--- src/rtl/huffman_pkg.sv ---
// Shared Huffman types and constants, used by both the decoder and the encoder.
//   NUM_SYMS / SYM_W / MAX_CODE_LEN : table depth, symbol width, longest legal code
//   IDX_W / LEN_W                   : derived index and code-length field widths
//   huff_entry_t                    : one code-table entry {sym, code, len}
//   dec_state_t                     : decoder FSM states
//   code_mask()                     : right-aligned mask covering the low len bits
package huffman_pkg;

    localparam int NUM_SYMS     = 16;
    localparam int SYM_W        = 8;
    localparam int MAX_CODE_LEN = 9;
    localparam int IDX_W        = $clog2(NUM_SYMS);
    localparam int LEN_W        = $clog2(MAX_CODE_LEN + 1);

    typedef struct packed {
        logic [SYM_W-1:0]        sym;
        logic [MAX_CODE_LEN-1:0] code;
        logic [LEN_W-1:0]        len;
    } huff_entry_t;

    typedef enum logic [1:0] {
        SHIFT  = 2'd0,
        SEARCH = 2'd1,
        EMIT   = 2'd2,
        ERROR  = 2'd3
    } dec_state_t;

    // One extra bit of headroom so a full-length code yields an all-ones mask.
    function automatic logic [MAX_CODE_LEN-1:0] code_mask(input logic [LEN_W-1:0] len);
        logic [MAX_CODE_LEN:0] one_hot;
        logic [MAX_CODE_LEN:0] full;
        one_hot   = {{MAX_CODE_LEN{1'b0}}, 1'b1} << len;
        full      = one_hot - {{MAX_CODE_LEN{1'b0}}, 1'b1};
        code_mask = full[MAX_CODE_LEN-1:0];
    endfunction

endpackage

--- src/rtl/huffman_decoder_if.sv ---
// Huffman decoder bus bundle: table write port, serial bit input and
// symbol output handshake, plus status flags.
//   master : drives table writes, bits and sym_ready (producer/consumer side)
//   slave  : the decoder itself
interface huffman_decoder_if;
    import huffman_pkg::*;

    logic                    tbl_we;
    logic [IDX_W-1:0]        tbl_idx;
    logic [SYM_W-1:0]        tbl_sym;
    logic [MAX_CODE_LEN-1:0] tbl_code;
    logic [LEN_W-1:0]        tbl_len;
    logic                    bit_valid;
    logic                    bit_in;
    logic                    bit_ready;
    logic                    sym_valid;
    logic [SYM_W-1:0]        sym_data;
    logic [LEN_W-1:0]        sym_len;
    logic                    sym_ready;
    logic                    busy;
    logic                    err;

    modport master (
        output tbl_we, tbl_idx, tbl_sym, tbl_code, tbl_len,
        output bit_valid, bit_in, sym_ready,
        input  bit_ready, sym_valid, sym_data, sym_len, busy, err
    );

    modport slave (
        input  tbl_we, tbl_idx, tbl_sym, tbl_code, tbl_len,
        input  bit_valid, bit_in, sym_ready,
        output bit_ready, sym_valid, sym_data, sym_len, busy, err
    );

endinterface

--- src/rtl/huffman_code_table.sv ---
// Huffman code table: NUM_SYMS entries, one write port, one combinational
// read port. Reset clears every entry's length, marking it invalid; symbol
// and code fields need no reset because a zero length never matches.
//   clk, reset : clock, synchronous active-high reset
//   we         : write strobe (already qualified by the caller)
//   wr_idx     : entry written
//   wr_entry   : new {sym, code, len}
//   rd_idx     : entry read
//   rd_entry   : entry at rd_idx
module huffman_code_table
    import huffman_pkg::*;
(
    input  logic             clk,
    input  logic             reset,
    input  logic             we,
    input  logic [IDX_W-1:0] wr_idx,
    input  huff_entry_t      wr_entry,
    input  logic [IDX_W-1:0] rd_idx,
    output huff_entry_t      rd_entry
);

    huff_entry_t table_r [NUM_SYMS];

    // Entry storage: reset invalidates all entries, otherwise accept writes.
    always_ff @(posedge clk) begin
        if (reset) begin
            for (int i = 0; i < NUM_SYMS; i++) begin
                table_r[i].len <= {LEN_W{1'b0}};
            end
        end else if (we) begin
            table_r[wr_idx] <= wr_entry;
        end
    end

    assign rd_entry = table_r[rd_idx];

endmodule

--- src/rtl/huffman_decoder.sv ---
// Huffman decoder top: accumulates an MSB-first bitstream and, after every
// bit, scans the code table one entry per cycle for a code of the current
// length. A hit is emitted over sym_valid/sym_ready; a miss at the longest
// legal length raises a sticky err and halts until reset.
//   clk, reset : clock, synchronous active-high reset
//   dif        : huffman_decoder_if slave (table port, bit input, symbol output,
//                busy and err flags)
module huffman_decoder
    import huffman_pkg::*;
(
    input  logic              clk,
    input  logic              reset,
    huffman_decoder_if.slave  dif
);

    localparam logic [IDX_W-1:0] LAST_IDX = IDX_W'(NUM_SYMS - 1);
    localparam logic [LEN_W-1:0] MAX_LEN  = LEN_W'(MAX_CODE_LEN);

    dec_state_t              state_r,     state_s;
    logic [MAX_CODE_LEN-1:0] acc_r,       acc_s;
    logic [LEN_W-1:0]        cur_len_r,   cur_len_s;
    logic [IDX_W-1:0]        idx_r,       idx_s;
    logic                    sym_valid_r, sym_valid_s;
    logic [SYM_W-1:0]        sym_data_r,  sym_data_s;
    logic [LEN_W-1:0]        sym_len_r,   sym_len_s;
    logic                    err_r,       err_s;

    huff_entry_t             wr_entry_s;
    huff_entry_t             entry_s;
    logic                    busy_s;
    logic                    tbl_we_s;
    logic                    hit_s;

    // A partially received code counts as busy even while waiting in SHIFT.
    assign busy_s   = (state_r != SHIFT) || (cur_len_r != {LEN_W{1'b0}});
    assign tbl_we_s = dif.tbl_we && !busy_s && (state_r != ERROR);

    assign wr_entry_s.sym  = dif.tbl_sym;
    assign wr_entry_s.code = dif.tbl_code;
    assign wr_entry_s.len  = dif.tbl_len;

    huffman_code_table u_table (
        .clk      (clk),
        .reset    (reset),
        .we       (tbl_we_s),
        .wr_idx   (dif.tbl_idx),
        .wr_entry (wr_entry_s),
        .rd_idx   (idx_r),
        .rd_entry (entry_s)
    );

    // Only the low cur_len bits of the stored code take part in the match.
    assign hit_s = (entry_s.len == cur_len_r) &&
                   (((entry_s.code ^ acc_r) & code_mask(cur_len_r)) == {MAX_CODE_LEN{1'b0}});

    // Next-state and datapath updates for the SHIFT/SEARCH/EMIT/ERROR FSM.
    always_comb begin
        state_s     = state_r;
        acc_s       = acc_r;
        cur_len_s   = cur_len_r;
        idx_s       = idx_r;
        sym_valid_s = sym_valid_r;
        sym_data_s  = sym_data_r;
        sym_len_s   = sym_len_r;
        err_s       = err_r;
        case (state_r)
            SHIFT: begin
                if (dif.bit_valid) begin
                    acc_s     = {acc_r[MAX_CODE_LEN-2:0], dif.bit_in};
                    cur_len_s = cur_len_r + LEN_W'(1'b1);
                    idx_s     = {IDX_W{1'b0}};
                    state_s   = SEARCH;
                end else begin
                    state_s   = SHIFT;
                end
            end
            SEARCH: begin
                if (hit_s) begin
                    sym_data_s  = entry_s.sym;
                    sym_len_s   = entry_s.len;
                    sym_valid_s = 1'b1;
                    state_s     = EMIT;
                end else if (idx_r != LAST_IDX) begin
                    idx_s       = idx_r + IDX_W'(1'b1);
                end else if (cur_len_r == MAX_LEN) begin
                    err_s       = 1'b1;
                    state_s     = ERROR;
                end else begin
                    // Code still incomplete: keep acc/cur_len and fetch another bit.
                    state_s     = SHIFT;
                end
            end
            EMIT: begin
                if (sym_valid_r && dif.sym_ready) begin
                    sym_valid_s = 1'b0;
                    acc_s       = {MAX_CODE_LEN{1'b0}};
                    cur_len_s   = {LEN_W{1'b0}};
                    state_s     = SHIFT;
                end else begin
                    state_s     = EMIT;
                end
            end
            ERROR: begin
                sym_valid_s = 1'b0;
                err_s       = 1'b1;
                state_s     = ERROR;
            end
            default: begin
                state_s     = SHIFT;
            end
        endcase
    end

    // State and datapath registers; reset overrides any search or emit.
    always_ff @(posedge clk) begin
        if (reset) begin
            state_r     <= SHIFT;
            acc_r       <= {MAX_CODE_LEN{1'b0}};
            cur_len_r   <= {LEN_W{1'b0}};
            idx_r       <= {IDX_W{1'b0}};
            sym_valid_r <= 1'b0;
            sym_data_r  <= {SYM_W{1'b0}};
            sym_len_r   <= {LEN_W{1'b0}};
            err_r       <= 1'b0;
        end else begin
            state_r     <= state_s;
            acc_r       <= acc_s;
            cur_len_r   <= cur_len_s;
            idx_r       <= idx_s;
            sym_valid_r <= sym_valid_s;
            sym_data_r  <= sym_data_s;
            sym_len_r   <= sym_len_s;
            err_r       <= err_s;
        end
    end

    assign dif.bit_ready = (state_r == SHIFT);
    assign dif.sym_valid = sym_valid_r;
    assign dif.sym_data  = sym_data_r;
    assign dif.sym_len   = sym_len_r;
    assign dif.busy      = busy_s;
    assign dif.err       = err_r;

endmodule
--- src/flat_wrapper.sv ---
// flat-port wrapper written by rule: the top's interface ports become plain ports
module huffman_decoder_flat import huffman_pkg::*;
  (clk, reset, dif_tbl_we, dif_tbl_idx, dif_tbl_sym, dif_tbl_code, dif_tbl_len, dif_bit_valid, dif_bit_in, dif_sym_ready, dif_bit_ready, dif_sym_valid, dif_sym_data, dif_sym_len, dif_busy, dif_err);
  huffman_decoder_if dif_i ();
  input  logic clk;
  input  logic reset;
  input wire logic [$bits(dif_i.tbl_we)-1:0] dif_tbl_we;
  input wire logic [$bits(dif_i.tbl_idx)-1:0] dif_tbl_idx;
  input wire logic [$bits(dif_i.tbl_sym)-1:0] dif_tbl_sym;
  input wire logic [$bits(dif_i.tbl_code)-1:0] dif_tbl_code;
  input wire logic [$bits(dif_i.tbl_len)-1:0] dif_tbl_len;
  input wire logic [$bits(dif_i.bit_valid)-1:0] dif_bit_valid;
  input wire logic [$bits(dif_i.bit_in)-1:0] dif_bit_in;
  input wire logic [$bits(dif_i.sym_ready)-1:0] dif_sym_ready;
  output wire logic [$bits(dif_i.bit_ready)-1:0] dif_bit_ready;
  output wire logic [$bits(dif_i.sym_valid)-1:0] dif_sym_valid;
  output wire logic [$bits(dif_i.sym_data)-1:0] dif_sym_data;
  output wire logic [$bits(dif_i.sym_len)-1:0] dif_sym_len;
  output wire logic [$bits(dif_i.busy)-1:0] dif_busy;
  output wire logic [$bits(dif_i.err)-1:0] dif_err;
  assign dif_i.tbl_we = dif_tbl_we;
  assign dif_i.tbl_idx = dif_tbl_idx;
  assign dif_i.tbl_sym = dif_tbl_sym;
  assign dif_i.tbl_code = dif_tbl_code;
  assign dif_i.tbl_len = dif_tbl_len;
  assign dif_i.bit_valid = dif_bit_valid;
  assign dif_i.bit_in = dif_bit_in;
  assign dif_i.sym_ready = dif_sym_ready;
  assign dif_bit_ready = dif_i.bit_ready;
  assign dif_sym_valid = dif_i.sym_valid;
  assign dif_sym_data = dif_i.sym_data;
  assign dif_sym_len = dif_i.sym_len;
  assign dif_busy = dif_i.busy;
  assign dif_err = dif_i.err;
  huffman_decoder u_core (.clk(clk), .reset(reset), .dif(dif_i));
endmodule
--- config.mk ---
export PLATFORM = ihp-sg13g2
export DESIGN_NAME = huffman_decoder_flat
export DESIGN_NICKNAME = d
export VERILOG_FILES = /design/src/rtl/huffman_pkg.sv /design/src/rtl/huffman_decoder_if.sv /design/src/rtl/huffman_code_table.sv /design/src/rtl/huffman_decoder.sv /design/src/flat_wrapper.sv
export SDC_FILE = /design/constraint.sdc
export NUM_CORES = 1
export LEC_CHECK = 0
export ABC_AREA = 1
export BUFFER_PORTS_ARGS = -buffer_cell sg13g2_buf_2
export CAP_MARGIN = 10
export CORE_MARGIN = 20
export CORE_UTILIZATION = 35
export DETAILED_ROUTE_END_ITERATION = 8
export GPL_TIMING_DRIVEN = 0
export PLACE_DENSITY_LB_ADDON = 0.15
export SLEW_MARGIN = 10
export SYNTH_ARGS = -nofsm -noshare
export SYNTH_HDL_FRONTEND = slang
export SYNTH_SLANG_ARGS = --single-unit
--- constraint.sdc ---
create_clock -name clk -period 2.13 [get_ports clk]
set_input_delay 0 -clock clk [delete_from_list [all_inputs] [get_ports clk]]
set_output_delay 0 -clock clk [all_outputs]
set_load 0.02 [all_outputs]
After elaboration in Yosys (flattened, before gate mapping) --
Memory sizes are Yosys's and may differ from the RTL's. A register that Yosys moved wholly into a read port is not among the register bits. Index checks and enable logic that the tools add are counted.
Storage, ports and cells: register bits 33, memory bits (writable) 336, input port bits 31, output and inout bits 16, word-level logic and storage cells 83, memories 1
Memories:
- u_core.u_table.table_r | depth 16, bits a word 21, read ports 1, clocked after Yosys merged registers in 1, write ports 16, RTL line huffman_code_table.sv:22 | huff_entry_t table_r [NUM_SYMS];
Operators by class: $add $sub $neg 3, equal/unequal tests 15, shifts and indexed selects 1, muxes and demuxes 33, bitwise logic cells 2, reductions and logical operators 20
Operators by type and width (count):
- $mux W4 | 8
- $mux W21 | 1
- $reduce_or A21 Y1 | 1
- $mux W9 | 2
- $pmux W9 S2 | 1
- $pmux W4 S2 | 2
- $mux W1 | 11
- $mux W2 | 5
- $and A9 B9 Y9 | 1
- $logic_not A9 Y1 | 1
- $shl A1 B4 Y9 const A | 1
- $sub A9 B1 Y9 const B | 1
- $xor A9 B9 Y9 | 1
- $add A4 B1 Y4 const B | 2
- $ne A2 B1 Y1 const B | 4
- $ne A2 B2 Y1 const B | 4
- $pmux W2 S4 | 1
- $reduce_and A4 Y1 | 2
- $reduce_bool A2 Y1 | 4
- $reduce_and A3 Y1 | 2
- $eq A2 B2 Y1 const B | 2
- $eq A4 B4 Y1 | 1
- $eq A4 B4 Y1 const B | 1
- $logic_and A1 B1 Y1 | 4
- 11 further kinds | 11

Longest topological paths before layout --
Gate-level depths: netlist of run 1.
depth after elaboration 10, mapped depth 20, depth with buffers taken out 16

Hierarchy --
From an unflattened synthesis of run 1, not the netlist that was laid out.
Unflattened totals: cell total of the unflattened synthesis 2254, area, all modules 33959.8 µm²
By module, submodules not included:
- huffman_code_table | times used 1, cells each 2039, area an instance 30674.2 µm², seq. area each 16460.2 µm²
- huffman_decoder | times used 1, cells each 215, area an instance 3285.5 µm², seq. area each 1616.6 µm²

Worst setup path before layout of run 1 --
No wires, ideal clock.
path kind reg2reg, from register with a tool-made name, to register u_core.sym_data_r[0] (netlist: u_core.dif.sym_data[0]), library setup time 124 ps, arrival time 1482 ps, required time 2006 ps, setup slack 524 ps, stages on the path, launching flop included 19, path buffers 7, period minus slack after synthesis 1606 ps, path through dfrbpq_1 -> buf_16 -> buf_16 -> buf_16 -> buf_16 -> o21ai_1 -> nand3b_1 -> nand3_1 -> and2_1 -> nand2_2 -> nand2_2 -> nand2_2 -> nor2_2 -> nand3_1 -> buf_4 -> buf_16 -> buf_16 -> a21oi_2 -> nor2_1
RTL lines:
- end signal: assignment | RTL line huffman_decoder.sv:122 | sym_data_r <= {SYM_W{1'b0}};
- end signal: assignment | RTL line huffman_decoder.sv:131 | sym_data_r <= sym_data_s;
- end: declaration | RTL line huffman_decoder.sv:24 | logic [SYM_W-1:0] sym_data_r, sym_data_s;

==> impl_metrics.json, run 1 <==
{
  "first_pass_iters": 5,
  "die_w_um": 356,
  "drv_fanout": 0,
  "antenna_found_initial": 0,
  "clkPwrFrac_pct": 23.7,
  "overflow": 0,
  "grt_max_degree": 9,
  "placedCellCount": 2796,
  "synthCells": 2214,
  "period_share_pct": 110,
  "period_minus_slack_ns": 2.34,
  "wl_um": 103000,
  "dieArea_sq_mm": 0.127,
  "nets": 2934,
  "setup_violations": 24,
  "avgSynthCellArea_sq_um": 15.8,
  "arrival_ns": 2.49,
  "cts-root-buf": "buf_16",
  "clk_latency_ns": 0.29,
  "path_class": "flop to flop",
  "rsz0062_at_grt": "true",
  "drt-vias-per-instance": 5.91,
  "cp-start-kind": "flop",
  "row_count": 82,
  "power_switching_w": 0.00665,
  "drv_cap": 0,
  "max_freq_mhz": 428,
  "syn_area_sq_mm": 0.0350,
  "cp.required_ns": 2.29,
  "multi_input_area_sq_mm": 0.0127,
  "fin_hold_ws_ns": 0.0545,
  "tightestPinTransition_ns": 0.425,
  "fin_ws_ns": -0.205,
  "io_pins": 47,
  "ys_types": 32,
  "p_leak_nw": 3660,
  "clockBufferDepth": 3,
  "area_delta_synth_final_pct": 23.8,
  "drcViolationCount": 0,
  "cts_tree": "done",
  "final_layout_size_suffix_gt1_share_pct": 13.6,
  "stdcell_count": 2903,
  "seq_area_frac_synth_pct": 52.2,
  "synth_seq_cells": 373,
  "violations": "negative setup slack",
  "die_h_um": 356,
  "status": "finished, violations left",
  "start_util_pct": 35.7,
  "yosys_warnings": 1,
  "h-tree-depth": 3,
  "swShare_pct": 25.8,
  "clkSinkCount": 373,
  "num-fill-cells": 6013,
  "nWellTaps": 0,
  "worstHoldPathType": "input pin to flop",
  "internal-power_w": 0.0192,
  "grt_pass1_vias": 17400,
  "fp.coreArea_sq_mm": 0.0979,
  "crit_path_end_kind": "flop",
  "dr_total_vias": 17200,
  "worstPathMaxFanout": 8,
  "seqPwrFrac_pct": 50.6,
  "final_max_slew_viol_count": 0,
  "numCtsBuffers": 56,
  "post-dp-hpwl_um": 80800,
  "finalHoldViolCount": 0,
  "layout_common_cells": "nand2_1, o21ai_1, tiehi",
  "clk_pin_slew_ns": 0.03,
  "pwr_density_cell_mw_per_mm2": 596,
  "numPortBuffers": 42,
  "gp_congestion": 0.486,
  "register_area_sq_mm": 0.0183,
  "ant_nets": 0,
  "antenna_cells": 0,
  "globalRouteTotalUtil_pct": 10.4,
  "final_common_cell": "nand2_1",
  "combPwrFrac_pct": 25.7,
  "drt_iter0_markers": 1036,
  "relSlewSlack_pct": 83.0,
  "grt_pass1_wl_um": 145000,
  "routedWlPerCell_um": 35.3,
  "fin_skew_ns": 0.00851,
  "ir_drop_mv": 12.9
}
-- flip-flops by register name (all words and copies together), names as in the netlist, named ones only --
name                    count
u_core.cur_len_r            4
u_core.dif.sym_len          4
u_core.dif.sym_data         8
u_core.dif.sym_valid        1
u_core.state_r              2
u_core.idx_r                4
u_core.dif.err              1
u_core.acc_r                9
u_core.u_table.table_r    336
-- power by group through the flow --
stage                     Combinational [W]  Sequential [W]  Clock [W]
final                               0.00664          0.0131    0.00612
after global routing                0.00726          0.0132    0.00637
after CTS                           0.00648          0.0131    0.00612
after detailed placement            0.00593          0.0131          0
after global placement              0.00556          0.0131          0
after floorplan                     0.00393          0.0129          0
-- layout make-up --
| type | instances | area share, % |
|---|---|---|
| sequential | 373 | 42.2 |
| tie | 373 | 6.25 |
| buffer | 197 | 7.00 |
| inverter | 182 | 2.41 |
| multi-input combinational | 1461 | 29.4 |
| timing repair buffer | 259 | 6.69 |
| clock buffer | 58 | 6.03 |
-- logic make-up (layout without fill, tap and decap cells) --
logic type                after synthesis  after routing  share of synthesized area [%]
buffers and inverters                 379            696                           11.6
other                                   1            373                         0.0207
DFF                                   373            373                           52.2
AOI/OAI and AO/OA                     547            547                           14.5
and+or+nand+nor                       912            912                           21.6
xor gates and xnor gates                2              2                         0.0830
-- Yosys cell counts (all sizes together) --
library cell	n	area [sq um]
nand2	425	3110
o21ai	413	3750
dfrbpq	373	18300
nand3	246	2230
buf	197	3000
inv	182	1040
a21oi	117	1140
nor2	91	708
nand2b	86	797
nand3b	24	305
a22oi	17	184
and2	16	145
nor2b	12	123
nor3	10	120
xnor2	2	29.0
nand4	1	10.9
nor4	1	10.9
tiehi	1	7.26
-- critical path, cell delays in order (launching register included) --
cell and delay [ns]:
dfrbpq_2 0.19, buf_16 0.09, buf_16 0.08, buf_16 0.08
buf_16 0.07, buf_16 0.08, buf_16 0.07, buf_16 0.07
o21ai_1 0.18, a21oi_2 0.10, nand2_2 0.05, nand3_1 0.16
nand2_2 0.09, xnor2_1 0.11, a21oi_2 0.08, nor2_2 0.07
nand3_1 0.09, buf_4 0.12, buf_16 0.08, buf_16 0.07
buf_16 0.07, buf_16 0.08, a21oi_2 0.06, nor2_2 0.04
-- stage by stage --
stage	total power (W)	util (%)	cell area [sq um]	worst slack, ns	setup TNS [ns]
floorplan	0.0169	-	37700	0.524	0
global placement	0.0186	38.9	38100	-0.0974	-0.615
detailed placement	0.0190	40.1	39300	-1.90	-37.92
CTS	0.0257	44.0	43100	-0.232	-4.60
global route	0.0268	44.2	43300	-0.368	-7.92
finish	0.0258	44.2	43300	-0.205	-3.95
-- layer usage --
| layer | track usage [%] | routed length, um | up-vias |
|---|---|---|---|
| Metal5 | 0.0241 | 84 | - |
| Metal2 | 23.7 | 49400 | 8085 |
| Metal1 | - | - | 8563 |
| Metal3 | 17.8 | 48000 | 497 |
| Metal4 | 0.700 | 5050 | 6 |
-- final timing paths --
path	startpoint	endpoint	slack, ns	cells after the start
worst max-delay path	flop	u_core.dif.sym_data[1]$_SDFFE_PP0P_	-0.21	23
worst min-delay path	dif_tbl_sym[2]	u_core.u_table.table_r[1][15]$_DFFE_PP_	0.05	3
worst max register to register	flop	u_core.dif.sym_data[1]$_SDFFE_PP0P_	-0.21	23
worst min register to register	u_core.u_table.table_r[10][19]$_DFFE_PP_	u_core.u_table.table_r[10][19]$_DFFE_PP_	0.28	2
-- repair_timing --
action | 4_1_cts | 5_1_grt
setup buffers | 37 | 5
hold endpoints to repair | 35 | 0
cloned | 0 | 0
endpoints found under the setup margin | 24 | 120
gates resized for setup | 118 | 42
hold buffers | 12 | 0
pin swaps | 34 | 25
No activity file was read; power rests on OpenSTA's default activity.
==> run 2: changes to the inputs <==
==> constraint.sdc (replaced) <==
create_clock -name clk -period 1.9 [get_ports clk]
set_input_delay 0 -clock clk [delete_from_list [all_inputs] [get_ports clk]]
set_output_delay 0 -clock clk [all_outputs]
set_load 0.02 [all_outputs]
==> impl_metrics.json, run 2 (synthesis results as in run 1) <==
{
  "antenna_found_initial": 0,
  "num-fill-cells": 6001,
  "antenna_cells": 0,
  "pwr_density_cell_mw_per_mm2": 664,
  "cp.required_ns": 2.06,
  "first_pass_iters": 5,
  "largest-register": "u_core.u_table.table_r",
  "final_layout_size_suffix_gt1_share_pct": 14.8,
  "h-tree-depth": 3,
  "grt_max_degree": 9,
  "path_class": "flop to flop",
  "drt-vias-per-instance": 5.91,
  "tightestPinTransition_ns": 0.402,
  "drv_fanout": 0,
  "die_w_um": 356,
  "worstPathMaxFanout": 8,
  "worstHoldPathType": "input pin to flop",
  "drt_iter0_markers": 1078,
  "grt_pass1_wl_um": 145000,
  "die_h_um": 356,
  "ir_drop_mv": 14.4,
  "fp.coreArea_sq_mm": 0.0979,
  "relSlewSlack_pct": 84.0,
  "period_minus_slack_ns": 2.31,
  "post-dp-hpwl_um": 80800,
  "stdcell_count": 2915,
  "cts-root-buf": "buf_16",
  "stdcell_area_sq_mm": 0.0436,
  "io_pins": 47,
  "ant_nets": 0,
  "row_count": 82,
  "numPortBuffers": 42,
  "final_max_slew_viol_count": 0,
  "grt_pass1_vias": 17400,
  "period_share_pct": 122,
  "fin_skew_ns": 0.00876,
  "rsz0062_at_grt": "true",
  "numCtsBuffers": 56,
  "hp-start": "dif_tbl_sym[2]",
  "dpl_cell_area_sq_mm": 0.0393,
  "drcViolationCount": 0,
  "crit_path_end_kind": "flop",
  "drv_cap": 0,
  "routedWlPerCell_um": 35.2,
  "p_leak_nw": 3640,
  "clkSinkCount": 373,
  "area_delta_synth_final_pct": 24.5,
  "globalRouteTotalUtil_pct": 10.4,
  "fin_ws_ns": -0.413,
  "arrival_ns": 2.47,
  "gp_congestion": 0.486,
  "clk_latency_ns": 0.29,
  "violations": "negative setup slack",
  "overflow": 0,
  "status": "finished, violations left",
  "clockBufferDepth": 3,
  "max_freq_mhz": 432,
  "setup_violations": 24,
  "finalHoldViolCount": 0,
  "nWellTaps": 0,
  "largest_reg_flops": 336,
  "layout_common_cells": "nand2_1, o21ai_1, tiehi",
  "wl_um": 103000,
  "nets": 2946,
  "placedCellCount": 2796,
  "cts_tree": "done",
  "clk_pin_slew_ns": 0.02,
  "dr_total_vias": 17200,
  "dieArea_sq_mm": 0.127,
  "cp-start-kind": "flop",
  "setup_tns_ns": -8.94,
  "final_util_pct": 44.5,
  "start_util_pct": 35.7
}
[run 2: cell types whose count changed in the layout (fill, tap and decap cells not counted), sizes merged]
cell / before / now
buf: 502 / 514
[run 2: power by group]
group | internal [W] | total, W | switching, W
Clock | 0.00440 | 0.00685 | 0.00244
Sequential | 0.0139 | 0.0146 | 0.000772
Combinational | 0.00325 | 0.00746 | 0.00422
Total | 0.0215 | 0.0289 | 0.00743
[run 2: path summary, 6_finish.rpt]
| path | end | slack, ns | cells past startpoint |
|---|---|---|---|
| hold reg to reg | u_core.u_table.table_r[10][19]$_DFFE_PP_ | 0.28 | 2 |
| setup / recovery | u_core.dif.sym_data[1]$_SDFFE_PP0P_ | -0.41 | 20 |
| hold / removal | u_core.u_table.table_r[1][15]$_DFFE_PP_ | 0.06 | 3 |
| setup reg to reg | u_core.dif.sym_data[1]$_SDFFE_PP0P_ | -0.41 | 20 |
[run 2: metal layers]
layer | vias up | GRT usage (%) | wire length [um]
Metal3 | 529 | 17.8 | 48000
Metal5 | - | 0.0241 | 107
Metal4 | 11 | 0.700 | 5560
Metal2 | 8079 | 23.7 | 49000
Metal1 | 8599 | - | -
[run 2: layout make-up]
class | count | area, sq um | share of cell area, %
buffer | 197 | 3030 | 6.95
clock buffer | 58 | 2610 | 5.99
inverter | 182 | 1040 | 2.39
multi-input combinational | 1461 | 12700 | 29.2
sequential | 373 | 18300 | 41.9
tie | 373 | 2710 | 6.21
timing repair buffer | 271 | 3170 | 7.27
[run 2: what timing repair did]
item	in CTS	in global routing
hold buffers	12	0
gates cloned	0	0
endpoints found under the setup margin	244	300
setup buffers	38	15
resized for setup	144	67
hold endpoints to repair	35	0
pin swaps	35	24
[run 2: critical path, stage by stage (launching register included)]
cell,delay (ns)
dfrbpq_1,0.16
buf_2,0.10
inv_2,0.09
buf_8,0.10
buf_2,0.19
buf_2,0.17
buf_4,0.17
nand3_1,0.19
a21oi_1,0.12
nand2_1,0.08
nand2_2,0.04
nand2_2,0.05
nor2_2,0.10
nand3_1,0.09
buf_4,0.12
buf_16,0.08
buf_16,0.07
buf_16,0.07
buf_16,0.08
a21oi_2,0.07
nor2_2,0.04
[run 2: through the flow]
stage	total power, W	hold WS [ns]	worst slack [ns]
finish	0.0289	0.0583	-0.413
CTS	0.0288	0.00125	-0.462
global placement	0.0209	0.207	-0.327
detailed placement	0.0214	0.220	-2.13
global route	0.0301	0.000623	-0.596
floorplan	0.0189	0.128	0.294
==> run 3: changes to the inputs <==
--- a/config.mk
+++ b/config.mk
@@ -10,6 +10,7 @@
 export CAP_MARGIN = 10
 export CORE_MARGIN = 20
 export CORE_UTILIZATION = 35
+export CTS_BUF_LIST = sg13g2_buf_4 sg13g2_buf_8
 export DETAILED_ROUTE_END_ITERATION = 8
 export GPL_TIMING_DRIVEN = 0
 export PLACE_DENSITY_LB_ADDON = 0.15
==> impl_metrics.json, run 3 (synthesis results as in run 1) <==
{
  "status": "finished, violations left",
  "violations": "negative setup slack",
  "die_h_um": 356,
  "final_max_slew_viol_count": 0,
  "fp.coreArea_sq_mm": 0.0979,
  "crit_top_cell": "buf_16",
  "critPathSlowestCell": "nand3_1",
  "first_pass_iters": 4,
  "grt_pass1_vias": 17500,
  "fin_hold_ws_ns": 0.0647,
  "reg2reg_to": "u_core.dif.sym_data[1]$_SDFFE_PP0P_",
  "pwr_density_cell_mw_per_mm2": 622,
  "area_delta_synth_final_pct": 21.3,
  "combPwrFrac_pct": 28.3,
  "ir_drop_mv": 9.85,
  "tightestPinTransition_ns": 0.382,
  "critPathMaxStageDelay_ns": 0.24,
  "wl_um": 103000,
  "relSlewSlack_pct": 84.8,
  "largest_reg_flops": 336,
  "clk_pin_slew_ns": 0.04,
  "placedCellCount": 2796,
  "rsz0062_at_grt": "true",
  "post-dp-hpwl_um": 80800,
  "metal3_length_um": 47900,
  "overflow": 0,
  "seqPwrFrac_pct": 55.4,
  "clockBufferDepth": 3,
  "crit_family": "buffers and inverters",
  "largest-register": "u_core.u_table.table_r",
  "io_pins": 47,
  "crit_path_end_kind": "flop",
  "gp_congestion": 0.486,
  "numCtsBuffers": 56,
  "cts-root-buf": "buf_8",
  "swShare_pct": 26.9,
  "crit_path_end": "u_core.dif.sym_data[1]$_SDFFE_PP0P_",
  "dr_total_vias": 17300,
  "finalHoldViolCount": 0,
  "worstHoldPathType": "input pin to flop",
  "path_class": "flop to flop",
  "crit_buf_inv": 12,
  "clkPwrFrac_pct": 16.3,
  "p_leak_nw": 3670,
  "arrival_ns": 2.61,
  "stdcell_count": 2928,
  "clkSinkCount": 373,
  "fin_skew_ns": 0.0144,
  "fin_ws_ns": -0.516,
  "h-tree-depth": 3,
  "start_util_pct": 35.7,
  "drv_fanout": 0,
  "period_minus_slack_ns": 2.42,
  "wl_metal4_um": 4760,
  "cp.required_ns": 2.10,
  "drv_cap": 0,
  "rrSetupSlack_ns": -0.52,
  "final_layout_size_suffix_gt1_share_pct": 14.6,
  "grt_pass1_wl_um": 145000,
  "grt_max_degree": 9,
  "internal-power_w": 0.0193,
  "antenna_found_initial": 0,
  "final_common_cell": "nand2_1",
  "reg2regPathDepth": 22,
  "cts_tree": "done",
  "period_share_pct": 127,
  "drt_iter0_markers": 1123,
  "antenna_cells": 0,
  "power_switching_w": 0.00710,
  "nets": 2958,
  "dieArea_sq_mm": 0.127,
  "globalRouteTotalUtil_pct": 10.4,
  "layout_common_cells": "nand2_1, o21ai_1, tiehi",
  "cp-start-kind": "flop",
  "clk_latency_ns": 0.33,
  "num-fill-cells": 6097,
  "drcViolationCount": 0,
  "drt-vias-per-instance": 5.90,
  "max_freq_mhz": 414,
  "die_w_um": 356,
  "ant_nets": 0,
  "worstPathMaxFanout": 8,
  "nWellTaps": 0,
  "row_count": 82,
  "path_cells": "buf_16, buf_16, buf_4, buf_8, buf_8, buf_8, buf_8, o21ai_1, o21ai_1, nand3_1, nand2_2, xnor2_1, nand2_2, nor2_2, nand3_1, buf_4, buf_16, buf_16, buf_16, buf_16, a21oi_2, nor2_2",
  "numPortBuffers": 42,
  "path_depth": 22,
  "setup_violations": 24,
  "routedWlPerCell_um": 35.1,
  "wl_metal2_um": 49800
}
## run 3: cell types whose count changed in the layout (fill, tap and decap cells not counted), sizes merged
cell	delta
dlygate4sd3	+11
inv	+2
## run 3: repair_timing
item | CTS | global route
cloned | 0 | 0
gates resized for setup | 145 | 58
pin swaps | 35 | 25
setup buffers | 41 | 12
setup endpoints to repair | 249 | 300
hold buffers | 23 | 0
hold endpoints to repair | 100 | 0
## run 3: worst reg2reg max path: stages (launching register included)
cell and delay, ns:
dfrbpq_2 0.20, buf_16 0.08, buf_16 0.07, buf_4 0.13
buf_8 0.11, buf_8 0.10, buf_8 0.09, buf_8 0.09
o21ai_1 0.05, o21ai_1 0.10, nand3_1 0.24, nand2_2 0.13
xnor2_1 0.13, nand2_2 0.07, nor2_2 0.10, nand3_1 0.09
buf_4 0.12, buf_16 0.08, buf_16 0.07, buf_16 0.07
buf_16 0.08, a21oi_2 0.07, nor2_2 0.03
## run 3: power by group through the flow
| stage | clock [W] | sequential, W | combinational (W) |
|---|---|---|---|
| 5_1_grt | 0.00460 | 0.0147 | 0.00816 |
| 4_1_cts | 0.00433 | 0.0146 | 0.00726 |
| 2_1_floorplan | 0 | 0.0145 | 0.00440 |
| 6_report | 0.00431 | 0.0146 | 0.00747 |
| 3_3_place_gp | 0 | 0.0147 | 0.00623 |
| 3_5_place_dp | 0 | 0.0147 | 0.00664 |
## run 3: through the flow
| stage | power, W | cell area (sq um) | TNS [ns] | utilization, % | worst slack [ns] |
|---|---|---|---|---|---|
| floorplan | 0.0189 | 37700 | 0 | - | 0.294 |
| finish | 0.0264 | 42400 | -11.41 | 43.4 | -0.516 |
| CTS | 0.0262 | 42100 | -10.17 | 43.0 | -0.464 |
| detailed placement | 0.0214 | 39300 | -56.58 | 40.1 | -2.13 |
| global route | 0.0275 | 42400 | -13.34 | 43.4 | -0.590 |
| global placement | 0.0209 | 38100 | -6.01 | 38.9 | -0.327 |
## run 3: how the worst min path moves through the flow
stage | end | cells after the start | startpoint | slack, ns
2_1_floorplan | u_core.acc_r[0]$_SDFFE_PP0P_ | 2 | dif_bit_in | 0.13
3_3_place_gp | u_core.acc_r[0]$_SDFFE_PP0P_ | 3 | dif_bit_in | 0.21
3_5_place_dp | u_core.acc_r[0]$_SDFFE_PP0P_ | 3 | dif_bit_in | 0.22
4_1_cts | u_core.u_table.table_r[4][4]$_DFFE_PP_ | 3 | dif_tbl_code[0] | 0.04
5_1_grt | u_core.u_table.table_r[5][4]$_DFFE_PP_ | 3 | dif_tbl_code[0] | 0.04
6_report | u_core.u_table.table_r[1][4]$_DFFE_PP_ | 3 | dif_tbl_code[0] | 0.06
## run 3: final cells by class
type	instances	area (sq um)	share of cell area [%]
inverters	182	1040	2.45
clock buffers	57	1340	3.17
repair buffers	283	3300	7.77
flip-flops and latches	373	18300	43.1
clock inverters	2	12.7	0.0299
multi-input cells	1461	12700	30.0
tie cells	373	2710	6.38
plain buffers	197	3030	7.14
## run 3: routing by layer
metal	vias to the layer above	share of wire, %	track usage (%)
Metal5	-	0.16	0.0563
Metal4	12	4.6	0.607
Metal3	516	47	17.8
Metal2	8119	49	23.8
Metal1	8621	-	-
